This run uses the ASAP7 PDK with modified .lib files. The gates' delay, capacitance and power values were changed, so the results differ from those of the original ASAP7. The other PDK files (.lef, .gds, wire RC) are unchanged.

$ cat config.mk
export PLATFORM = asap7
export DESIGN_NAME = alu_pipe_flat
export DESIGN_NICKNAME = d
export VERILOG_FILES = /design/src/rtl/alu_pkg.sv /design/src/rtl/alu_pipe_if.sv /design/src/rtl/addsub_core.sv /design/src/rtl/alu_pipe.sv /design/src/flat_wrapper.sv
export SDC_FILE = /design/constraint.sdc
export NUM_CORES = 1
export LEC_CHECK = 0
export ABC_AREA = 1
export BUFFER_PORTS_ARGS = -buffer_cell BUFx2_ASAP7_75t_R
export CORE_MARGIN = 0.5
export CORE_UTILIZATION = 50
export CORNER = TC
export CTS_BUF_LIST = BUFx16f_ASAP7_75t_R
export CTS_CLUSTER_DIAMETER = 8
export DETAILED_ROUTE_END_ITERATION = 16
export PLACE_DENSITY = 0.84
export SLEW_MARGIN = 20
export SYNTH_ARGS = -nofsm -noshare
export SYNTH_HDL_FRONTEND = slang
export SYNTH_SLANG_ARGS = --single-unit
export TC_NLDM_LIB_FILES = /design/modified/asap7sc7p5t_AO_RVT_TT_nldm_211120.lib /design/modified/asap7sc7p5t_INVBUF_RVT_TT_nldm_220122.lib /design/modified/asap7sc7p5t_OA_RVT_TT_nldm_211120.lib /design/modified/asap7sc7p5t_SIMPLE_RVT_TT_nldm_211120.lib /design/modified/asap7sc7p5t_SEQ_RVT_TT_nldm_220123.lib
$ cat constraint.sdc
# times in ps, capacitances in fF
create_clock -name clk -period 480 [get_ports clk]
set_clock_uncertainty 5 [all_clocks]
set_input_delay 24 -clock clk [delete_from_list [all_inputs] [get_ports clk]]
set_output_delay 24 -clock clk [all_outputs]
set_load 2 [all_outputs]
$ cat src/rtl/alu_pkg.sv
// Shared opcode map and decode helpers for the pipelined add/sub/abs unit.
package alu_pkg;

  localparam logic [2:0] OP_ADD0  = 3'b000;
  localparam logic [2:0] OP_ADD1  = 3'b100;
  localparam logic [2:0] OP_SUBAB = 3'b001;
  localparam logic [2:0] OP_SUBBA = 3'b101;

  // op[1] set selects one of the absolute-value opcodes (x10 / x11)
  function automatic logic op_is_abs(input logic [2:0] op);
    return op[1];
  endfunction

  // for ABS opcodes, op[2] picks operand A, otherwise operand B
  function automatic logic op_abs_sel_a(input logic [2:0] op);
    return op[2];
  endfunction

endpackage

$ cat src/rtl/alu_pipe_if.sv
// Operand/result handshake bundle for alu_pipe.
interface alu_pipe_if #(parameter int WIDTH = 4);
  logic             in_valid;
  logic             in_ready;
  logic [2:0]       op;
  logic [WIDTH-1:0] a;
  logic [WIDTH-1:0] b;
  logic             out_valid;
  logic             out_ready;
  logic [WIDTH-1:0] r;
  logic             ovf;
  logic             zero;

  modport master (
    output in_valid, op, a, b, out_ready,
    input  in_ready, out_valid, r, ovf, zero
  );

  modport slave (
    input  in_valid, op, a, b, out_ready,
    output in_ready, out_valid, r, ovf, zero
  );
endinterface

$ cat src/rtl/addsub_core.sv
// Combinational two's-complement adder/subtractor: sum = x + (y ^ {sub}) + sub.
module addsub_core #(
  parameter int WIDTH = 4
) (
  input  logic [WIDTH-1:0] x,
  input  logic [WIDTH-1:0] y,
  input  logic             sub,
  output logic [WIDTH-1:0] sum,
  output logic             ovf,
  output logic             carry
);

  logic [WIDTH-1:0] y_eff;

  // effective add of x and conditionally inverted y; overflow when both
  // addend signs agree and the sum sign differs
  always_comb begin
    y_eff        = y ^ {WIDTH{sub}};
    {carry, sum} = {1'b0, x} + {1'b0, y_eff} + {{WIDTH{1'b0}}, sub};
    ovf          = (x[WIDTH-1] == y_eff[WIDTH-1]) && (sum[WIDTH-1] != x[WIDTH-1]);
  end

endmodule

$ cat src/rtl/alu_pipe.sv
// Two-stage signed add/subtract/abs unit with valid/ready on both sides.
// Define ALU_SAT_EN to clamp overflowing results instead of wrapping.
module alu_pipe
  import alu_pkg::*;
#(
  parameter int WIDTH = 4
) (
  input  logic       clk,
  input  logic       rst_n,
  alu_pipe_if.slave  bus
);

  localparam logic [WIDTH-1:0] MAX_POS = {1'b0, {(WIDTH-1){1'b1}}};
  localparam logic [WIDTH-1:0] MIN_NEG = {1'b1, {(WIDTH-1){1'b0}}};

  logic             s1_v, s2_v;
  logic             s1_adv, s2_adv;
  logic [WIDTH-1:0] s1_x, s1_y;
  logic             s1_sub;
  logic [WIDTH-1:0] x_d, y_d, opnd;
  logic             sub_d;
  logic [WIDTH-1:0] core_sum, r_next;
  logic             core_ovf, core_carry;
  logic             unused_ok;

  assign s2_adv       = ~s2_v | bus.out_ready;
  assign s1_adv       = ~s1_v | s2_adv;
  assign bus.in_ready = s1_adv;
  assign bus.out_valid = s2_v;
  assign unused_ok    = core_carry;

  // operand routing: ABS becomes 0 +/- operand, SUBBA swaps operands
  always_comb begin
    opnd  = op_abs_sel_a(bus.op) ? bus.a : bus.b;
    x_d   = bus.a;
    y_d   = bus.b;
    sub_d = 1'b0;
    if (op_is_abs(bus.op)) begin
      x_d   = '0;
      y_d   = opnd;
      sub_d = opnd[WIDTH-1];
    end else begin
      case (bus.op)
        OP_SUBAB: sub_d = 1'b1;
        OP_SUBBA: begin
          x_d   = bus.b;
          y_d   = bus.a;
          sub_d = 1'b1;
        end
        OP_ADD0, OP_ADD1: sub_d = 1'b0;
        default: sub_d = 1'b0;
      endcase
    end
  end

  // stage 1: capture routed operands whenever the stage may advance
  always_ff @(posedge clk or negedge rst_n) begin
    if (!rst_n) begin
      s1_v   <= 1'b0;
      s1_x   <= '0;
      s1_y   <= '0;
      s1_sub <= 1'b0;
    end else if (s1_adv) begin
      s1_v <= bus.in_valid;
      if (bus.in_valid) begin
        s1_x   <= x_d;
        s1_y   <= y_d;
        s1_sub <= sub_d;
      end
    end
  end

  addsub_core #(.WIDTH(WIDTH)) u_core (
    .x     (s1_x),
    .y     (s1_y),
    .sub   (s1_sub),
    .sum   (core_sum),
    .ovf   (core_ovf),
    .carry (core_carry)
  );

  // final result: on overflow both addends share x's sign, which is the true sign
  always_comb begin
    r_next = core_sum;
`ifdef ALU_SAT_EN
    if (core_ovf) r_next = s1_x[WIDTH-1] ? MIN_NEG : MAX_POS;
`endif
  end

  // stage 2: result register, held while the consumer stalls
  always_ff @(posedge clk or negedge rst_n) begin
    if (!rst_n) begin
      s2_v     <= 1'b0;
      bus.r    <= '0;
      bus.ovf  <= 1'b0;
      bus.zero <= 1'b0;
    end else if (s2_adv) begin
      s2_v <= s1_v;
      if (s1_v) begin
        bus.r    <= r_next;
        bus.ovf  <= core_ovf;
        bus.zero <= (r_next == '0);
      end
    end
  end

endmodule
$ cat src/flat_wrapper.sv
// flat-port wrapper written by rule: the top's interface ports become plain ports
module alu_pipe_flat import alu_pkg::*;
#(
  parameter int WIDTH = 4
)
  (clk, rst_n, bus_in_valid, bus_op, bus_a, bus_b, bus_out_ready, bus_in_ready, bus_out_valid, bus_r, bus_ovf, bus_zero);
  alu_pipe_if #(.WIDTH(WIDTH)) bus_i ();
  input  logic clk;
  input  logic rst_n;
  input wire logic [$bits(bus_i.in_valid)-1:0] bus_in_valid;
  input wire logic [$bits(bus_i.op)-1:0] bus_op;
  input wire logic [$bits(bus_i.a)-1:0] bus_a;
  input wire logic [$bits(bus_i.b)-1:0] bus_b;
  input wire logic [$bits(bus_i.out_ready)-1:0] bus_out_ready;
  output wire logic [$bits(bus_i.in_ready)-1:0] bus_in_ready;
  output wire logic [$bits(bus_i.out_valid)-1:0] bus_out_valid;
  output wire logic [$bits(bus_i.r)-1:0] bus_r;
  output wire logic [$bits(bus_i.ovf)-1:0] bus_ovf;
  output wire logic [$bits(bus_i.zero)-1:0] bus_zero;
  assign bus_i.in_valid = bus_in_valid;
  assign bus_i.op = bus_op;
  assign bus_i.a = bus_a;
  assign bus_i.b = bus_b;
  assign bus_i.out_ready = bus_out_ready;
  assign bus_in_ready = bus_i.in_ready;
  assign bus_out_valid = bus_i.out_valid;
  assign bus_r = bus_i.r;
  assign bus_ovf = bus_i.ovf;
  assign bus_zero = bus_i.zero;
  alu_pipe #(.WIDTH(WIDTH)) u_core (.clk(clk), .rst_n(rst_n), .bus(bus_i));
endmodule
$ cat asap7_excerpts/config.mk
# Excerpt of asap7/config.mk
# A value set with ?= is a default, which the design's own settings replace.
export DONT_USE_CELLS          = *x1p*_ASAP7* *xp*_ASAP7*
export DONT_USE_CELLS          += SDF* ICG*
export MIN_ROUTING_LAYER       ?= M2
export MIN_CLK_ROUTING_LAYER   ?= M4
export MAX_ROUTING_LAYER       ?= M7
$ cat asap7_excerpts/tech.lef
# Excerpt of asap7/lef/asap7_tech_1x_201209.lef
LAYER M1
  TYPE ROUTING ;
  DIRECTION VERTICAL ;
  PITCH 0.036 ;
  WIDTH 0.018 ;
END M1
LAYER M2
  TYPE ROUTING ;
  DIRECTION HORIZONTAL ;
  WIDTH 0.018 ;
  PITCH 0.045 0.036 ;
END M2
LAYER M3
  TYPE ROUTING ;
  DIRECTION VERTICAL ;
  PITCH 0.036 ;
  WIDTH 0.018 ;
END M3
LAYER M4
  TYPE ROUTING ;
  DIRECTION HORIZONTAL ;
  PITCH 0.048 ;
  WIDTH 0.024 ;
END M4
LAYER M5
  TYPE ROUTING ;
  DIRECTION VERTICAL ;
  PITCH 0.048 ;
  WIDTH 0.024 ;
END M5
LAYER M6
  TYPE ROUTING ;
  DIRECTION HORIZONTAL ;
  PITCH 0.064 ;
  WIDTH 0.032 ;
END M6
LAYER M7
  TYPE ROUTING ;
  DIRECTION VERTICAL ;
  PITCH 0.064 ;
  WIDTH 0.032 ;
  TYPE ROUTING ;
  DIRECTION VERTICAL ;
END M7
# Excerpt of asap7/lef/asap7sc7p5t_28_R_1x_220121a.lef
SITE asap7sc7p5t
  CLASS CORE ;
  SIZE 0.054 BY 0.270 ;
END asap7sc7p5t
$ cat asap7_excerpts/setRC.tcl
# Excerpt of asap7/setRC.tcl
# kohm/um and fF/um, for estimates until the routed wires are extracted.
set_layer_rc -layer M2 -resistance 4.62311E-02 -capacitance 1.84542E-01
set_layer_rc -layer M3 -resistance 3.63251E-02 -capacitance 1.53955E-01
set_layer_rc -layer M4 -resistance 2.03083E-02 -capacitance 1.89434E-01
set_layer_rc -layer M5 -resistance 1.93005E-02 -capacitance 1.71593E-01
set_layer_rc -layer M6 -resistance 1.18619E-02 -capacitance 1.76146E-01
set_layer_rc -layer M7 -resistance 1.25311E-02 -capacitance 1.47030E-01
set_wire_rc -signal -resistance 3.23151E-02 -capacitance 1.73323E-01
set_wire_rc -clock -resistance 5.13971E-02 -capacitance 1.44549E-01
$ cat asap7_excerpts/modified/cells.lib
/* Modified .lib (not the original ASAP7 values) */
/* Excerpt of the modified library that the flow read. It holds, for a selection of cell families,
   the type with the most total area after synthesis of run 1. Some cells of the worst setup path
   after synthesis of run 1 are included. Some of that path's arcs have their delay table, with only
   the index points near the path's slews and loads. Where several tables fit an arc's edges, the
   slowest sets its delay; tables that set no delay on this path are left out. The other tables are
   samples, cut to their first index points. All files have the units and conditions of the first.
   Other cells, attributes and tables are omitted. */
/* /design/modified/asap7sc7p5t_AO_RVT_TT_nldm_211120.lib (modified) */
library (asap7sc7p5t_AO_RVT_TT_nldm_211120) {
  delay_model : table_lookup;
  capacitive_load_unit (1,ff);
  leakage_power_unit : "1pW";
  time_unit : "1ps";
  voltage_unit : "1V";
  nom_voltage : 0.7;
  lu_table_template (delay_template_7x7_x1) {
    variable_1 : input_net_transition;
    variable_2 : total_output_net_capacitance;
  }
  power_lut_template (power_template_7x7_x1) {
    variable_1 : input_transition_time;
    variable_2 : total_output_net_capacitance;
  }
  cell (AO21x1_ASAP7_75t_R) {
    area : 0.08748;
    leakage_power () {
      value : 75.2265;
    }
    pin (Y) {
      direction : output;
      function : "(A1 * A2) + (B)";
      timing () {
        related_pin : "A1";
        timing_sense : positive_unate;
        timing_type : combinational;
        cell_rise (delay_template_7x7_x1) {
          index_1 ("5, 10");
          index_2 ("0.72, 1.44, 2.88");
          values ( \
            "27.2622, 32.613, 42.3361", \
            "29.0737, 34.4219, 44.1361" \
          );
        }
      }
      internal_power () {
        related_pin : "B";
        when : "(!A1 * !A2)";
        rise_power (power_template_7x7_x1) {
          index_1 ("5, 10, 20");
          index_2 ("0.72, 1.44");
          values ( \
            "0.0849005, 0.0883058", \
            "0.0814061, 0.0846191", \
            "0.0779822, 0.0806901" \
          );
        }
      }
    }
    pin (A1) {
      direction : input;
      capacitance : 0.467061;
    }
    pin (A2) {
      direction : input;
      capacitance : 0.478817;
    }
    pin (B) {
      direction : input;
      capacitance : 0.479419;
    }
  }
}
/* /design/modified/asap7sc7p5t_INVBUF_RVT_TT_nldm_220122.lib (modified) */
library (asap7sc7p5t_INVBUF_RVT_TT_nldm_211120) {
  lu_table_template (delay_template_7x7_x1) {
    variable_1 : input_net_transition;
    variable_2 : total_output_net_capacitance;
  }
  power_lut_template (power_template_7x7_x1) {
    variable_1 : input_transition_time;
    variable_2 : total_output_net_capacitance;
  }
  cell (BUFx6f_ASAP7_75t_R) {
    area : 0.1458;
    leakage_power () {
      value : 200.543;
    }
    pin (Y) {
      direction : output;
      function : "A";
      timing () {
        related_pin : "A";
        timing_sense : positive_unate;
        timing_type : combinational;
        cell_rise (delay_template_7x7_x1) {
          index_1 ("5, 10, 20");
          index_2 ("2.88, 5.76");
          values ( \
            "22.7678, 26.5211", \
            "25.4508, 29.1964", \
            "30.5745, 34.3049" \
          );
        }
      }
    }
    pin (A) {
      direction : input;
      capacitance : 0.998382;
    }
  }
  cell (INVx1_ASAP7_75t_R) {
    area : 0.04374;
    leakage_power () {
      value : 50.6472;
    }
    pin (Y) {
      direction : output;
      function : "!A";
      timing () {
        related_pin : "A";
        timing_sense : negative_unate;
        timing_type : combinational;
        cell_fall (delay_template_7x7_x1) {
          index_1 ("40, 80");
          index_2 ("0.72, 1.44, 2.88, 5.76");
          values ( \
            "19.9035, 26.7339, 36.8748, 52.5735", \
            "26.0363, 35.5769, 49.7949, 70.7138" \
          );
        }
      }
      internal_power () {
        related_pin : "A";
        rise_power (power_template_7x7_x1) {
          index_1 ("5, 10");
          index_2 ("0.72, 1.44");
          values ( \
            "0.116713, 0.119767", \
            "0.111588, 0.114468" \
          );
        }
      }
    }
    pin (A) {
      direction : input;
      capacitance : 0.644725;
    }
  }
}
/* /design/modified/asap7sc7p5t_OA_RVT_TT_nldm_211120.lib (modified) */
library (asap7sc7p5t_OA_RVT_TT_nldm_211120) {
  lu_table_template (delay_template_7x7_x1) {
    variable_1 : input_net_transition;
    variable_2 : total_output_net_capacitance;
  }
  cell (OAI21x1_ASAP7_75t_R) {
    area : 0.11664;
    leakage_power () {
      value : 78.4476;
    }
    pin (Y) {
      direction : output;
      function : "(!A1 * !A2) + (!B)";
      timing () {
        related_pin : "B";
        timing_sense : negative_unate;
        timing_type : combinational;
        when : "(!A1 * A2)";
        cell_fall (delay_template_7x7_x1) {
          index_1 ("20, 40, 80");
          index_2 ("0.72, 1.44");
          values ( \
            "13.6598, 16.5069", \
            "17.5764, 21.3879", \
            "22.7187, 27.8742" \
          );
        }
      }
    }
    pin (A1) {
      direction : input;
      capacitance : 1.05678;
    }
    pin (A2) {
      direction : input;
      capacitance : 0.904872;
    }
    pin (B) {
      direction : input;
      capacitance : 1.18816;
    }
  }
}
/* /design/modified/asap7sc7p5t_SIMPLE_RVT_TT_nldm_211120.lib (modified) */
library (asap7sc7p5t_SIMPLE_RVT_TT_nldm_211120) {
  lu_table_template (delay_template_7x7_x1) {
    variable_1 : input_net_transition;
    variable_2 : total_output_net_capacitance;
  }
  cell (AND2x2_ASAP7_75t_R) {
    area : 0.08748;
    leakage_power () {
      value : 133.31;
    }
    pin (Y) {
      direction : output;
      function : "(A * B)";
      timing () {
        related_pin : "A";
        timing_sense : positive_unate;
        timing_type : combinational;
        cell_rise (delay_template_7x7_x1) {
          index_1 ("5, 10");
          index_2 ("1.44, 2.88");
          values ( \
            "21.9762, 26.0286", \
            "23.3461, 27.3862" \
          );
        }
      }
    }
    pin (A) {
      direction : input;
      capacitance : 0.589658;
    }
    pin (B) {
      direction : input;
      capacitance : 0.642113;
    }
  }
  cell (FAx1_ASAP7_75t_R) {
    area : 0.20412;
    leakage_power () {
      value : 161.264;
    }
    pin (CON) {
      direction : output;
      function : "(!A * !B) + (!A * !CI) + (!B * !CI)";
    }
    pin (SN) {
      direction : output;
      function : "(A * B * !CI) + (A * !B * CI) + (!A * B * CI) + (!A * !B * !CI)";
      timing () {
        related_pin : "CON";
        timing_sense : negative_unate;
        timing_type : combinational_rise;
        when : "(!A * !B * CI)";
        cell_rise (delay_template_7x7_x1) {
          index_1 ("40, 80");
          index_2 ("0.72, 1.44, 2.88");
          values ( \
            "33.0136, 41.4981, 55.4417", \
            "43.5862, 55.4903, 74.1207" \
          );
        }
      }
    }
    pin (A) {
      direction : input;
      capacitance : 2.101;
    }
    pin (B) {
      direction : input;
      capacitance : 2.29622;
    }
    pin (CI) {
      direction : input;
      capacitance : 1.71863;
    }
  }
  cell (NAND2x1_ASAP7_75t_R) {
    area : 0.08748;
    leakage_power () {
      value : 61.1278;
    }
    pin (Y) {
      direction : output;
      function : "(!A) + (!B)";
      timing () {
        related_pin : "A";
        timing_sense : negative_unate;
        timing_type : combinational;
        cell_fall (delay_template_7x7_x1) {
          index_1 ("20, 40, 80");
          index_2 ("0.72, 1.44");
          values ( \
            "21.6989, 26.8074", \
            "26.9737, 33.2706", \
            "33.2218, 41.8463" \
          );
        }
      }
    }
    pin (A) {
      direction : input;
      capacitance : 0.802048;
    }
    pin (B) {
      direction : input;
      capacitance : 0.802168;
    }
  }
  cell (NOR2x1_ASAP7_75t_R) {
    area : 0.08748;
    leakage_power () {
      value : 48.4171;
    }
    pin (Y) {
      direction : output;
      function : "(!A * !B)";
      timing () {
        related_pin : "A";
        timing_sense : negative_unate;
        timing_type : combinational;
        cell_rise (delay_template_7x7_x1) {
          index_1 ("5, 10, 20");
          index_2 ("0.72, 1.44, 2.88");
          values ( \
            "18.3274, 23.8677, 34.7823", \
            "21.2966, 26.8807, 37.8519", \
            "26.0108, 32.2244, 43.2546" \
          );
        }
      }
    }
    pin (A) {
      direction : input;
      capacitance : 0.981333;
    }
    pin (B) {
      direction : input;
      capacitance : 0.996836;
    }
  }
  cell (OR3x1_ASAP7_75t_R) {
    area : 0.08748;
    leakage_power () {
      value : 52.3568;
    }
    pin (Y) {
      direction : output;
      function : "(A) + (B) + (C)";
      timing () {
        related_pin : "B";
        timing_sense : positive_unate;
        timing_type : combinational;
        cell_fall (delay_template_7x7_x1) {
          index_1 ("40, 80");
          index_2 ("0.72, 1.44");
          values ( \
            "41.1178, 45.3296", \
            "48.9417, 53.3684" \
          );
        }
      }
    }
    pin (A) {
      direction : input;
      capacitance : 0.68615;
    }
    pin (B) {
      direction : input;
      capacitance : 0.641552;
    }
    pin (C) {
      direction : input;
      capacitance : 0.641884;
    }
  }
  cell (TIEHIx1_ASAP7_75t_R) {
    area : 0.04374;
    leakage_power () {
      value : 0.605015;
    }
    pin (H) {
      direction : output;
      function : "1";
    }
  }
  cell (XOR2x2_ASAP7_75t_R) {
    area : 0.16038;
    leakage_power () {
      value : 169.899;
    }
    pin (Y) {
      direction : output;
      function : "(A * !B) + (!A * B)";
      timing () {
        related_pin : "A";
        timing_sense : positive_unate;
        timing_type : combinational;
        when : "!B";
        cell_rise (delay_template_7x7_x1) {
          index_1 ("5, 10");
          index_2 ("1.44, 2.88");
          values ( \
            "29.5646, 34.5786", \
            "31.1128, 36.1234" \
          );
        }
      }
    }
    pin (A) {
      direction : input;
      capacitance : 1.0958;
    }
    pin (B) {
      direction : input;
      capacitance : 1.15672;
    }
  }
}
/* /design/modified/asap7sc7p5t_SEQ_RVT_TT_nldm_220123.lib (modified) */
library (asap7sc7p5t_SEQ_RVT_TT_nldm_220123) {
  lu_table_template (delay_template_7x7) {
    variable_1 : input_net_transition;
    variable_2 : total_output_net_capacitance;
  }
  power_lut_template (passive_power_template_7x1) {
    variable_1 : input_transition_time;
  }
  cell (DFFASRHQNx1_ASAP7_75t_R) {
    area : 0.37908;
    leakage_power () {
      value : 167.362;
    }
    pin (QN) {
      direction : output;
      function : "IQN";
      timing () {
        related_pin : "CLK";
        timing_sense : non_unate;
        timing_type : rising_edge;
        cell_rise (delay_template_7x7) {
          index_1 ("5, 10");
          index_2 ("0.72, 1.44, 2.88");
          values ( \
            "63.0818, 69.4613, 79.952", \
            "65.2032, 71.5806, 82.0784" \
          );
        }
      }
    }
    pin (CLK) {
      direction : input;
      capacitance : 0.402722;
      internal_power () {
        when : "(!D * !RESETN * !SETN * !QN)";
        rise_power (passive_power_template_7x1) {
          index_1 ("5, 10");
          values ( \
            "0.38717, 0.382957" \
          );
        }
      }
    }
    pin (D) {
      direction : input;
      capacitance : 0.488661;
    }
    pin (RESETN) {
      direction : input;
      capacitance : 0.643617;
    }
    pin (SETN) {
      direction : input;
      capacitance : 0.939122;
    }
    ff (IQN,IQNN) {
      clear : "!SETN";
      clocked_on : "CLK";
      next_state : "!D";
      preset : "!RESETN";
    }
  }
}
# results with the modified .lib
### Word level (Yosys, flattened, before mapping)

Index checks and enable logic that the tools add are counted.

| word-level totals | value |
|---|---|
| flip-flop bits (word level) | 17 |
| input port bits | 15 |
| output and inout bits | 8 |
| word-level logic and storage cells | 31 |

| cells by class | value |
|---|---|
| bitwise operators | 5 |
| add/sub/neg operators | 2 |
| reduce and logical (&&, ||, !) cells | 5 |
| equal/unequal tests | 4 |
| muxes and demuxes | 7 |

Operators with widths:

| operator | number |
|---|---|
| 2-to-1 mux 4 bit | 5 |
| adder 4 x 1 -> 4 bit | 1 |
| adder 4 bit | 1 |
| zero test 4 bit | 1 |
| AND reduction 2 bit | 2 |
| XOR 4 bit | 1 |
| == test 3 x 1 -> 1 bit, second input constant | 1 |
| == test 3 bit, second input constant | 1 |
| 2-to-1 mux 1 bit | 2 |
| inverter 1 bit | 2 |
| OR 1 bit | 2 |
| OR reduction 2 bit | 1 |
| == test 1 bit | 1 |
| logical AND 1 bit | 1 |
| inequality test 1 bit | 1 |

### Depth between registers and ports, before layout

Gate-level depths: netlist of run 1.

| logic depth | value |
|---|---|
| depth after elaboration | 5 |
| mapped depth | 8 |
| gate-level depth less buffers | 8 |

### Hierarchy

Synthesis of run 1 repeated with hierarchy kept, for this count alone.

| unflattened totals | value |
|---|---|
| cell total of the unflattened synthesis | 167 |
| area, all modules | 21.433 um2 |

Modules (own cells, without submodules):

| module | seq. area each (um2) | area each (um2) | cells each | instances |
|---|---|---|---|---|
| alu_pipe | 6.444 | 17.292 | 128 | 1 |
| addsub_core | 0.000 | 4.141 | 39 | 1 |

### Worst setup path before layout of run 1

Ideal clock, no wire load.

| timing | value |
|---|---|
| path type | register to register |
| start | register u_core.s1_y[0] |
| end | register, netlist name u_core.bus.zero |
| arrival | 372.3 ps |
| stages on the path, launching flop included | 9 |
| required time | 442.0 ps |
| setup time | 33.0 ps |
| buffers on the path | 0 |
| clock period less this slack | 410.3 ps |
| setup slack | 69.7 ps |
| cells stage by stage | DFFASRHQNx1 > INVx1 > NAND2x1 > OAI21x1 > INVx1 > FAx1 > NAND2x1 > OR3x1 > OAI21x1 |

| on the way | value |
|---|---|
| longest elaborated chain between the ends | 4 |

Ends and longest elaborated chain:

| element | line | text |
|---|---|---|
| start: declaration | alu_pipe.sv:18 | `logic [WIDTH-1:0] s1_x, s1_y;` |
| start signal: assignment | alu_pipe.sv:67 | `s1_y <= y_d;` |
| XOR 4 bit | addsub_core.sv:18 | `y_eff = y ^ {WIDTH{sub}};` |
| adder 4 bit | addsub_core.sv:19 | `{carry, sum} = {1'b0, x} + {1'b0, y_eff} + {{WIDTH{1'b0}}, sub};` |
| adder 4 x 1 -> 4 bit | addsub_core.sv:19 |  |
| zero test 4 bit | alu_pipe.sv:102 | `bus.zero <= (r_next == '0);` |

Every way passes these cells.
A chain may end at the register's enable or synchronous reset.

### Final worst setup path of run 1

| timing | value |
|---|---|
| start | register u_core.s1_y[0] |
| end | register, netlist name u_core.bus.zero |

| on the way | value |
|---|---|
| longest elaborated chain between the ends | 4 |

Ends and longest elaborated chain:

| element | line |
|---|---|
| XOR 4 bit | addsub_core.sv:18 |
| adder 4 bit | addsub_core.sv:19 |
| adder 4 x 1 -> 4 bit | addsub_core.sv:19 |
| zero test 4 bit | alu_pipe.sv:102 |

Every way passes these cells.

### The excerpt's cells in the synthesized netlist of run 1

Instances and area:

| library cell | number | area of all instances (um2) |
|---|---|---|
| DFFASRHQNx1 | 17 | 6.444 |
| AO21x1 | 16 | 1.400 |
| INVx1 | 32 | 1.400 |
| OAI21x1 | 11 | 1.283 |
| XOR2x2 | 4 | 0.642 |
| NAND2x1 | 7 | 0.612 |
| NOR2x1 | 6 | 0.525 |
| AND2x2 | 4 | 0.350 |
| BUFx6f | 2 | 0.292 |
| FAx1 | 1 | 0.204 |
| OR3x1 | 2 | 0.175 |
| TIEHIx1 | 1 | 0.044 |
| types not in the excerpt (13) | 25 | 3.106 |
| all cells | 128 | 16.475 |

### Worst setup path after synthesis of run 1, arc by arc

Ideal clock, no wire load.

| start of the path | value |
|---|---|
| path type | register to register |
| clock arrival at the launching flip-flop | 0.0 ps |

Arcs:

| library cell | pins | transitions | slew at the input (ps) | load capacitance (fF) | arc delay (ps) | output arrival (ps) |
|---|---|---|---|---|---|---|
| DFFASRHQNx1 | CLK -> QN | rise -> rise | 0.0 | 2.69 | 76.5 | 76.5 |
| INVx1 | A -> Y | rise -> fall | 46.3 | 1.71 | 30.1 | 106.6 |
| NAND2x1 | B -> Y | fall -> rise | 33.3 | 1.19 | 38.9 | 145.5 |
| OAI21x1 | B -> Y | rise -> fall | 53.3 | 1.22 | 22.2 | 167.7 |
| INVx1 | A -> Y | fall -> rise | 24.8 | 2.30 | 30.5 | 198.2 |
| FAx1 | B -> CON | rise -> fall | 38.6 | 1.16 | 43.6 | 241.8 |
| FAx1 | CON -> SN | fall -> rise | 49.5 | 0.80 | 36.6 | 278.4 |
| NAND2x1 | A -> Y | rise -> fall | 61.9 | 1.18 | 35.2 | 313.6 |
| OR3x1 | B -> Y | fall -> fall | 46.1 | 1.04 | 44.2 | 357.8 |
| OAI21x1 | A1 -> Y | fall -> rise | 17.3 | 0.49 | 14.5 | 372.3 |

| end of the path | value |
|---|---|
| arrival | 372.3 ps |
| required time | 442.0 ps |
| setup slack | 69.7 ps |

# results with the modified .lib
==> qor.log, run 1 <==
INFO  run_status     run_status=complete, no violations
INFO  yosys          netlist_instances=128
INFO  route          routedLengthm2=86um
INFO  worst_hold_path worstHoldPathType=in2async
INFO  yosys          yosysWarningCount=1
INFO  die            floorplan.die_area=45.4squm
INFO  pwr            power.density=9860mW/mm^2
INFO  worst_setup_path reg2reg_to=u_core.bus.zero$_DFFE_PN0P_
INFO  pwr            comb_power_share=36.4%
INFO  yosys          netlist.area_leader.share=39.1%
INFO  worst_setup_path timing.reg2reg.worst_path_depth=8
INFO  cts            postCtsResizedCells=0
INFO  route          route.detailed.vias_per_inst=5.20
INFO  worst_setup_path worstReg2RegStart=u_core.s1_y[0]$_DFFE_PN0P_
INFO  worst_setup_path worst-r2r-setup-slack=51ps
INFO  global_route   grt_pass1_vias=1,118
INFO  die            die_x=6.74um
INFO  placement      placement.cell_area=19.8squm
INFO  die            placement_rows=21
INFO  pwr            total_power_consumption_of_the_routed_design=207uW
INFO  worst_setup_path timing.critical_path.cells=INVx1, NAND2x1, OAI21x1, INVx1, FAx1, NAND2x1, OR3x1, OAI21x1
INFO  cells_and_area final_nets=189
INFO  route          drt-pass1-iter-count=4
INFO  die            initial_core_util=51.2%
INFO  die            die_height=6.74um
INFO  pwr            cell_leakage_power=8.45nW
INFO  die            io-pin-count=23
INFO  yosys          synth.area.top_cells=DFFASRHQNx1_ASAP7_75t_R, AO21x1_ASAP7_75t_R, INVx1_ASAP7_75t_R
INFO  worst_setup_path crit_fanout=3
INFO  cts            clkSinkCount=17
INFO  route          drt_iter0_markers=26
INFO  global_route   grt_start_max_net_pins=18
INFO  pwr            netSwitchingPower=61.0uW
INFO  placement      numPortBuffers=22
INFO  yosys          asyncSetResetFlopFracSynth=100%
INFO  cells_and_area final_design_area_no_fill=21.0squm
INFO  sta            setup_violations=0
INFO  cells_and_area antenna-diode-count=0
INFO  route          via_count=1,113
INFO  route          m3WireLength=147um
INFO  sta            timing_worst_slew_pin_value=135ps
INFO  pwr            pwr-share-seq=38.0%
INFO  yosys          synth.yosys.seq_area_share=39.1%
INFO  placement      globalplace.congestion=0.472
INFO  sta            timing.final.crit_period=429ps
INFO  worst_setup_path worstSetupPathType=reg2reg
INFO  yosys          yosys.cell_count.top_type=INVx1_ASAP7_75t_R
INFO  route          wl_m4=17um
INFO  pwr            internal_power=146uW
INFO  global_route   grt_remaining_overflow=0
INFO  yosys          synth-seq-cells=17
INFO  placement      place_worst_setup_slack=41.8ps
INFO  cells_and_area area_growth_from_synthesis_to_layout=27.6%
INFO  cells_and_area layout.core_utilization=65.4%
INFO  cts            insertion_delay=56ps
INFO  cts            clk_pin_slew=13ps
INFO  placement      place.detailed.hpwl=214um
INFO  sta            unrepaired_setup_endpoints_after_global_routing=no
INFO  worst_setup_path critPathSlowestCell=FAx1_ASAP7_75t_R
INFO  worst_setup_path max_stage_delay=86ps
INFO  global_route   grt.total_usage=7.98%
INFO  sta            slew-limit-headroom=57.9%
INFO  yosys          dominant_cell_type_by_area_after_synthesis=DFFASRHQNx1_ASAP7_75t_R
INFO  yosys          syn-cell-area=16.5squm
INFO  sta            final_min_period_over_clock_period=89.3%
INFO  cells_and_area post_route_cells_drive_above_1_share=30.2%
INFO  worst_setup_path setup.worst_path.start=u_core.s1_y[0]$_DFFE_PN0P_
INFO  yosys          synth.distinct_cells=25
INFO  cts            tritoncts_clock_tree=built
INFO  sta            finalHoldWorstSlack=1.81ps
INFO  die            fp.coreArea=32.1squm
INFO  route          finalWirelength=257um
INFO  worst_setup_path worstSetupStartpointType=flop
INFO  sta            max_clock_freq=2.33GHz
INFO  route          drt_drc_violations_left=0
INFO  sta            final.setup.tns=0ps
INFO  cts            cts_htree_levels=1
INFO  pwr            netSwitchingFraction=29.4%
INFO  global_route   first_pass_grt_wire_length=446um
INFO  sta            drv_slew=0
INFO  pwr            fraction_of_power_consumed_by_the_clock_network=25.7%
INFO  pwr            irDropWorstVdd=7.95mV
INFO  yosys          yosys-top-cells-count=INVx1_ASAP7_75t_R, DFFASRHQNx1_ASAP7_75t_R, AO21x1_ASAP7_75t_R
INFO  worst_setup_path setup.worst_path.end_class=flop
INFO  route          route.antenna.remaining_nets=0
INFO  cts            cts_buffers=3
INFO  sta            setup_slack=51.4ps
INFO  worst_setup_path cp.arrival=457ps
INFO  worst_setup_path worst-endpoint-required=508ps
INFO  cts            cts_max_path_buffers=2
INFO  flow_run       maxCapViolations=0
INFO  cts            cts_root_buf=BUFx16f_ASAP7_75t_R
INFO  placement      placed_cells=207
INFO  sta            timing_hold_violations_final=0
INFO  route          avgRoutedWirePerCell=1.20um
INFO  yosys          synth_top_flop_cell=DFFASRHQNx1_ASAP7_75t_R
INFO  cells_and_area layout.cells.non_filler=214
INFO  yosys          avgSynthCellArea=0.129squm
==> worst max-delay path: cells and delay by family (launching register included) <==
kind	cells	cell delay, ps
compound gates	2	38
fa+ha+maj	1	86
simple gates	3	126
flops	1	86
buf+inv	2	64
==> power groups by stage <==
stage,Clock (mW),Combinational [mW],Sequential [mW]
after detailed placement,0,0.0755,0.0799
after global routing,0.0549,0.0797,0.0793
after global placement,0,0.0741,0.0796
after floorplan,0,0.0636,0.0783
final,0.0532,0.0755,0.0787
after CTS,0.0535,0.0762,0.0788
==> worst max path at each step <==
stage,to,slack [ps],cells past startpoint
global placement,u_core.bus.zero$_DFFE_PN0P_,63,8
finish,u_core.bus.zero$_DFFE_PN0P_,51,8
CTS,u_core.bus.zero$_DFFE_PN0P_,48,8
global route,u_core.bus.zero$_DFFE_PN0P_,27,8
floorplan,u_core.bus.zero$_DFFE_PN0P_,70,8
detailed placement,u_core.bus.zero$_DFFE_PN0P_,42,8
==> cell usage in the layout, fill, tap and decap left out, drive strengths merged, types with 3 or more instances in the layout <==
cell type	n
DFFASRHQN	17
TIEHI	17
NOR2	8
NAND2	8
XOR2	7
OA21	5
OAI21	11
AO22	3
INV	35
BUF	29
AND3	3
AO21	16
AND2	4
==> cell type report <==
class / instances / area (sq um)
clock buffers: 3 / 0.962
clock inverters: 1 / 0.0437
fillers: 166 / 11.1
inverters: 34 / 1.53
multi-input cells: 74 / 8.16
flip-flops and latches: 17 / 6.44
well taps: 42 / 1.22
tie cells: 17 / 0.744
repair buffers: 26 / 1.91
==> registers in the layout (all words and copies together), names as in the netlist <==
signal and count:
u_core.s1_sub 1, u_core.s1_x 4, u_core.s1_y 4, u_core.bus.r 4
u_core.bus.out_valid 1, u_core.s1_v 1, u_core.bus.ovf 1, u_core.bus.zero 1
==> what timing repair did <==
item,4_1_cts,5_1_grt
setup buffers,0,0
hold buffers,3,0
hold endpoints to repair,19,0
==> layer usage <==
metal	vias to the layer above	share of wire, %	track usage [%]
M3	47	57	19.0
M5	0	1.9	2.20
M6	0	0	0
M1	460	-	-
M2	598	33	15.2
M7	-	0	0
M4	8	6.6	2.04
==> cell families after synthesis <==
| family | after synthesis | synth area share, % |
|---|---|---|
| DFF | 17 | 39.1 |
| AOI/OAI and AO/OA | 39 | 25.0 |
| xor gates and xnor gates | 9 | 9.03 |
| adders and majority gates | 1 | 1.24 |
| buffers and inverters | 36 | 11.1 |
| other | 1 | 0.265 |
| and+or+nand+nor | 25 | 14.3 |
Power figures use the tool's default switching activity.
==> inputs of run 2 (changes only) <==
CORE_UTILIZATION = 45   (was 50)
PLACE_DENSITY = 0.78   (was 0.84)
# results with the modified .lib
==> qor.log, run 2 (synthesis gave the netlist of run 1 again) <==
INFO  worst_setup_path worstReg2RegStart=u_core.s1_v$_DFFE_PN0P_
INFO  pwr            cell_leakage_power=8.39nW [-0.62%]
INFO  run_status     run_status=complete, no violations
INFO  cts            cts_htree_levels=1 [unchanged]
INFO  pwr            power.density=9900mW/mm^2 [+0.40%]
INFO  route          avgRoutedWirePerCell=1.22um [+1.9%]
INFO  route          route.detailed.vias_per_inst=5.26 [+1.1%]
INFO  placement      numPortBuffers=22 [unchanged]
INFO  sta            max_clock_freq=2.30GHz [-1.4%]
INFO  die            initial_core_util=46.3% [-5.0 points]
INFO  die            io-pin-count=23 [unchanged]
INFO  worst_setup_path crit_fanout=12 [+9]
INFO  cts            clkSinkCount=17 [unchanged]
INFO  sta            drv_slew=0 [unchanged]
INFO  cts            cts_buffers=3 [unchanged]
INFO  cts            clk_pin_slew=14ps [about the same]
INFO  pwr            comb_power_share=36.3% [about the same]
INFO  global_route   grt_start_max_net_pins=18 [unchanged]
INFO  route          via_count=1,131 [+1.6%]
INFO  sta            slew-limit-headroom=48.9% [-8.9 points]
INFO  cells_and_area area_growth_from_synthesis_to_layout=27.4%
INFO  sta            setup_violations=0 [unchanged]
INFO  cts            tritoncts_clock_tree=built
INFO  sta            timing_hold_violations_final=0 [unchanged]
INFO  pwr            fraction_of_power_consumed_by_the_clock_network=25.9% [+0.2 points]
INFO  sta            timing_worst_slew_pin_value=163ps [+28.6 ps]
INFO  global_route   grt_remaining_overflow=0 [unchanged]
INFO  cts            postCtsResizedCells=0 [unchanged]
INFO  cts            cts_root_buf=BUFx16f_ASAP7_75t_R
INFO  pwr            internal_power=146uW [-0.12%]
INFO  pwr            irDropWorstVdd=2.92mV [-63%]
INFO  global_route   grt.total_usage=7.43% [-0.55 points]
INFO  worst_setup_path setup.worst_path.start=u_core.s1_v$_DFFE_PN0P_
INFO  cells_and_area final_common_cell=INVx1_ASAP7_75t_R
INFO  cells_and_area final_nets=188 [-0.53%]
INFO  route          drt-pass1-iter-count=2 [-2]
INFO  sta            unrepaired_setup_endpoints_after_global_routing=no
INFO  sta            final.setup.tns=0ps [unchanged]
INFO  route          finalWirelength=263um [+2.3%]
INFO  global_route   grt_pass1_vias=1,094 [-2.1%]
INFO  route          drt_drc_violations_left=0 [unchanged]
INFO  cells_and_area largestRegisters=u_core.bus.r: 4 flops, u_core.s1_x: 4 flops, u_core.s1_y: 4 flops
INFO  die            die_x=7.05um [+4.6%]
INFO  worst_setup_path setup.worst_path.end_class=flop
INFO  worst_hold_path worstHoldPathType=in2async
INFO  pwr            pwr-share-seq=37.8% [-0.2 points]
INFO  placement      place.detailed.hpwl=225um [+5.0%]
INFO  cts            insertion_delay=56ps [about the same]
INFO  sta            timing.final.crit_period=435ps [+5.93 ps]
INFO  sta            finalHoldWorstSlack=3.28ps [+1.47 ps]
INFO  sta            final_min_period_over_clock_period=90.5% [+1.2 points]
INFO  placement      globalplace.congestion=0.521 [+10%]
INFO  cells_and_area antenna-diode-count=0 [unchanged]
INFO  route          route.antenna.remaining_nets=0 [unchanged]
INFO  cells_and_area layout.core_utilization=59.0% [-6.4 points]
INFO  route          drt_iter0_markers=14 [-46%]
INFO  die            die_height=7.05um [+4.6%]
INFO  worst_setup_path worstSetupStartpointType=flop
INFO  die            floorplan.die_area=49.7squm [+9.4%]
INFO  flow_run       maxCapViolations=0 [unchanged]
INFO  worst_setup_path worst-endpoint-required=508ps [about the same]
INFO  worst_setup_path worstSetupPathType=reg2reg
INFO  pwr            netSwitchingFraction=29.7% [+0.27 points]
INFO  cells_and_area post_route_cells_drive_above_1_share=29.8% [-0.41 points]
INFO  cts            cts_max_path_buffers=2 [unchanged]
INFO  die            placement_rows=22 [+4.8%]
INFO  pwr            netSwitchingPower=61.7uW [+1.2%]
INFO  pwr            total_power_consumption_of_the_routed_design=208uW [+0.26%]
INFO  cells_and_area layout_common_cells=INVx1_ASAP7_75t_R, BUFx2_ASAP7_75t_R, DFFASRHQNx1_ASAP7_75t_R, TIEHIx1_ASAP7_75t_R, AO21x1_ASAP7_75t_R
INFO  worst_setup_path cp.arrival=463ps [+6 ps]
INFO  global_route   first_pass_grt_wire_length=457um [+2.5%]
INFO  die            fp.coreArea=35.6squm [+11%]
run 2: cell type report:
cell class              count  area [sq um]
clock inverters             1        0.0437
well taps                  44          1.28
clock buffers               3         0.962
fillers                   189          14.6
flip-flops and latches     17          6.44
tie cells                  17         0.744
multi-input cells          74          8.16
inverters                  34          1.53
repair buffers             25          1.82
run 2: worst paths after layout:
check	to	slack, ps	cells after the start
setup / recovery	u_core.s1_x[3]$_DFFE_PN0P_	45	5
hold / removal	u_core.bus.r[0]$_DFFE_PN0P_	3	2
setup reg to reg	u_core.s1_x[3]$_DFFE_PN0P_	45	5
hold reg to reg	u_core.s1_y[0]$_DFFE_PN0P_	76	1
max in group asynchronous	u_core.s1_x[2]$_DFFE_PN0P_	441	2
min in group clk	u_core.s1_v$_DFFE_PN0P_	9	2
run 2: power groups by stage:
stage	Sequential (mW)	Clock, mW	Combinational (mW)
floorplan	0.0783	0	0.0636
global placement	0.0798	0	0.0740
detailed placement	0.0798	0	0.0755
CTS	0.0787	0.0546	0.0761
global route	0.0793	0.0559	0.0798
finish	0.0787	0.0538	0.0755
run 2: metal layers:
layer	share of wire, %	wire, um	GRT usage, %
M3	56	148	17.2
M2	35	93	14.0
M6	0	0	0
M4	4.2	11	1.35
M5	3.4	9	3.32
M7	0	0	0
run 2: stage by stage:
step | area (sq um) | cells | worst slack [ps]
5_1_grt | 21.0 | 215 | 28.8
2_1_floorplan | 17.2 | 144 | 69.7
3_3_place_gp | 19.8 | 208 | 54.8
3_5_place_dp | 19.8 | 208 | 41.8
6_report | 21.0 | 215 | 45.4
4_1_cts | 21.0 | 215 | 48.7
run 2: worst max-delay path, cell delays in order, from the launching register on:
cell and delay, ps:
DFFASRHQNx1_ASAP7_75t_R 86, INVx1_ASAP7_75t_R 38, AND3x1_ASAP7_75t_R 42, NOR2x1_ASAP7_75t_R 80
INVx1_ASAP7_75t_R 88, AO22x1_ASAP7_75t_R 70
run 2: repair_timing:
action | in CTS | in global routing
hold endpoints to repair | 19 | 0
hold buffers | 3 | 0
setup buffers | 0 | 0
==> inputs of run 3 (changes only) <==
CORE_MARGIN = 1   (was 0.5)
PLACE_DENSITY = 0.77   (was 0.78)
SYNTH_HIERARCHICAL = 1   (was default)
SYNTH_MINIMUM_KEEP_SIZE = 0   (was default)
# results with the modified .lib
==> qor.log, run 3 <==
INFO  placement      placement.cell_area=23.5squm [+19%]
INFO  cts            cts_max_path_buffers=2 [unchanged]
INFO  cts            cts_root_buf=BUFx16f_ASAP7_75t_R
INFO  die            die_height=8.86um [+26%]
INFO  die            floorplan.die_area=78.4squm [+58%]
INFO  pwr            cell_leakage_power=10.6nW [+26%]
INFO  cells_and_area final_common_cell=INVx1_ASAP7_75t_R
INFO  sta            slew-limit-headroom=43.1% [-5.8 points]
INFO  die            io-pin-count=23 [unchanged]
INFO  sta            setup_violations=0 [unchanged]
INFO  route          avgRoutedWirePerCell=1.21um [-1.2%]
INFO  cts            cts_htree_levels=1 [unchanged]
INFO  cells_and_area area_growth_from_synthesis_to_layout=16.1%
INFO  route          drt_drc_violations_left=0 [unchanged]
INFO  route          route.antenna.remaining_nets=0 [unchanged]
INFO  cts            tritoncts_clock_tree=built
INFO  worst_setup_path cp.arrival=456ps [-7 ps]
INFO  worst_setup_path worst-r2r-setup-slack=50ps [+5 ps]
INFO  worst_setup_path worstSetupStartpointType=flop
INFO  cells_and_area final_nets=217 [+15%]
INFO  placement      globalplace.congestion=0.503 [-3.4%]
INFO  die            initial_core_util=46.1% [-0.21 points]
INFO  flow_run       maxCapViolations=0 [unchanged]
INFO  sta            setup_slack=50.3ps [+4.84 ps]
INFO  cts            postCtsResizedCells=0 [unchanged]
INFO  cts            clk_pin_slew=14ps [about the same]
INFO  cts            insertion_delay=56ps [about the same]
INFO  worst_setup_path setup.worst_path.end_class=flop
INFO  die            die_x=8.86um [+26%]
INFO  route          drt-pass1-iter-count=2 [unchanged]
INFO  sta            final_min_period_over_clock_period=89.5% [-1.0 points]
INFO  global_route   grt_pass1_vias=1,265 [+16%]
INFO  sta            finalHoldWorstSlack=1.66ps [-1.61 ps]
INFO  die            placement_rows=25 [+14%]
INFO  placement      place_worst_setup_slack=44.2ps [+2.45 ps]
INFO  pwr            total_power_consumption_of_the_routed_design=218uW [+4.6%]
INFO  sta            unrepaired_setup_endpoints_after_global_routing=no
INFO  cells_and_area layout.core_utilization=53.5% [-5.5 points]
INFO  cells_and_area layout.cells.non_filler=250 [+16%]
INFO  yosys          yosysWarningCount=34 [+33]
INFO  sta            timing_worst_slew_pin_value=182ps [+18.5 ps]
INFO  cells_and_area layout_common_cells=INVx1_ASAP7_75t_R, OAI21x1_ASAP7_75t_R, BUFx2_ASAP7_75t_R, DFFASRHQNx1_ASAP7_75t_R, TIEHIx1_ASAP7_75t_R
INFO  cells_and_area largestRegisters=u_core/bus.r: 4 flops, u_core/s1_x: 4 flops, u_core/s1_y: 4 flops
INFO  worst_setup_path timing.reg2reg.worst_path_depth=8 [+3]
INFO  worst_setup_path reg2reg_to=u_core/bus.zero$_DFFE_PN0P_
INFO  cells_and_area antenna-diode-count=0 [unchanged]
INFO  pwr            irDropWorstVdd=1.79mV [-39%]
INFO  route          drt_iter0_markers=12 [-2]
INFO  yosys          syn-cell-area=21.2squm [+28%]
INFO  cells_and_area final_design_area_no_fill=24.6squm [+17%]
INFO  sta            final.setup.tns=0ps [unchanged]
INFO  cts            clkSinkCount=17 [unchanged]
INFO  worst_setup_path worstSetupPathType=reg2reg
INFO  pwr            power.density=8850mW/mm^2 [-11%]
INFO  cts            cts_buffers=3 [unchanged]
INFO  route          finalWirelength=302um [+15%]
INFO  global_route   first_pass_grt_wire_length=524um [+15%]
INFO  global_route   grt_remaining_overflow=0 [unchanged]
INFO  sta            timing.final.crit_period=430ps [-4.84 ps]
INFO  sta            max_clock_freq=2.33GHz [+1.1%]
INFO  cells_and_area post_route_cells_drive_above_1_share=28.5% [-1.3 points]
INFO  sta            timing_hold_violations_final=0 [unchanged]
INFO  placement      placed_cells=245 [+18%]
INFO  die            fp.coreArea=45.9squm [+29%]
INFO  worst_setup_path worst-endpoint-required=507ps [-2 ps]
INFO  yosys          netlist_instances=164 [+28%]
INFO  placement      numPortBuffers=22 [unchanged]
INFO  global_route   grt_start_max_net_pins=18 [unchanged]
INFO  yosys          avgSynthCellArea=0.129squm [+0.22%]
INFO  sta            drv_slew=0 [unchanged]
INFO  run_status     run_status=complete, no violations
INFO  worst_setup_path worstReg2RegStart=u_core/s1_sub$_DFFE_PN0P_
INFO  placement      place.detailed.hpwl=258um [+15%]
INFO  route          via_count=1,281 [+13%]
INFO  worst_hold_path worstHoldPathType=in2async
INFO  worst_setup_path crit_fanout=7 [-5]
INFO  global_route   grt.total_usage=5.24% [-2.2 points]
INFO  route          route.detailed.vias_per_inst=5.12 [-2.6%]
-- run 3: worst max path at each step --
| stage | startpoint | end | slack (ps) |
|---|---|---|---|
| after global routing | u_core/s1_sub$_DFFE_PN0P_ | u_core/bus.zero$_DFFE_PN0P_ | 33 |
| after global placement | u_core/s1_sub$_DFFE_PN0P_ | u_core/bus.zero$_DFFE_PN0P_ | 49 |
| after floorplan | u_core/s1_sub$_DFFE_PN0P_ | u_core/bus.zero$_DFFE_PN0P_ | 77 |
| after CTS | u_core/s1_sub$_DFFE_PN0P_ | u_core/bus.zero$_DFFE_PN0P_ | 47 |
| after detailed placement | u_core/s1_sub$_DFFE_PN0P_ | u_core/bus.zero$_DFFE_PN0P_ | 44 |
| final | u_core/s1_sub$_DFFE_PN0P_ | u_core/bus.zero$_DFFE_PN0P_ | 50 |
-- run 3: cell type report --
cell class,count,area [sq um]
clock buffers,3,0.962
clock inverters,1,0.0437
inverters,39,1.85
flip-flops and latches,17,6.44
multi-input cells,100,11.4
tie cells,17,0.744
well taps,50,1.46
fillers,250,21.4
repair buffers,23,1.68
-- run 3: critical path, stage by stage (launching register included) --
cell	delay, ps
DFFASRHQNx1_ASAP7_75t_R	74
INVx1_ASAP7_75t_R	65
XNOR2x1_ASAP7_75t_R	62
INVx4_ASAP7_75t_R	24
FAx1_ASAP7_75t_R	39
INVx1_ASAP7_75t_R	35
XOR2x1_ASAP7_75t_R	46
OR3x1_ASAP7_75t_R	40
OAI22x1_ASAP7_75t_R	16
-- run 3: what timing repair did --
action,4_1_cts,5_1_grt
hold buffers,1,0
endpoints found under the setup margin,0,0
setup buffers,0,0
hold endpoints to repair,17,0
-- run 3: report_power, final --
part / total, mW / internal, mW / leakage, nW / switching [mW]
clock: 0.0538 / 0.0390 / 0.777 / 0.0148
sequential: 0.0777 / 0.0726 / 1.71 / 0.00506
combinational: 0.0860 / 0.0372 / 8.07 / 0.0488
total: 0.218 / 0.149 / 10.6 / 0.0687
-- run 3: metal layers --
| metal | track usage (%) | part of all wire [%] | wire (um) |
|---|---|---|---|
| M7 | 0 | 0 | 0 |
| M6 | 0 | 0 | 0 |
| M4 | 1.59 | 7.6 | 23 |
| M3 | 11.3 | 53 | 159 |
| M5 | 2.05 | 3.6 | 11 |
| M2 | 10.5 | 36 | 108 |
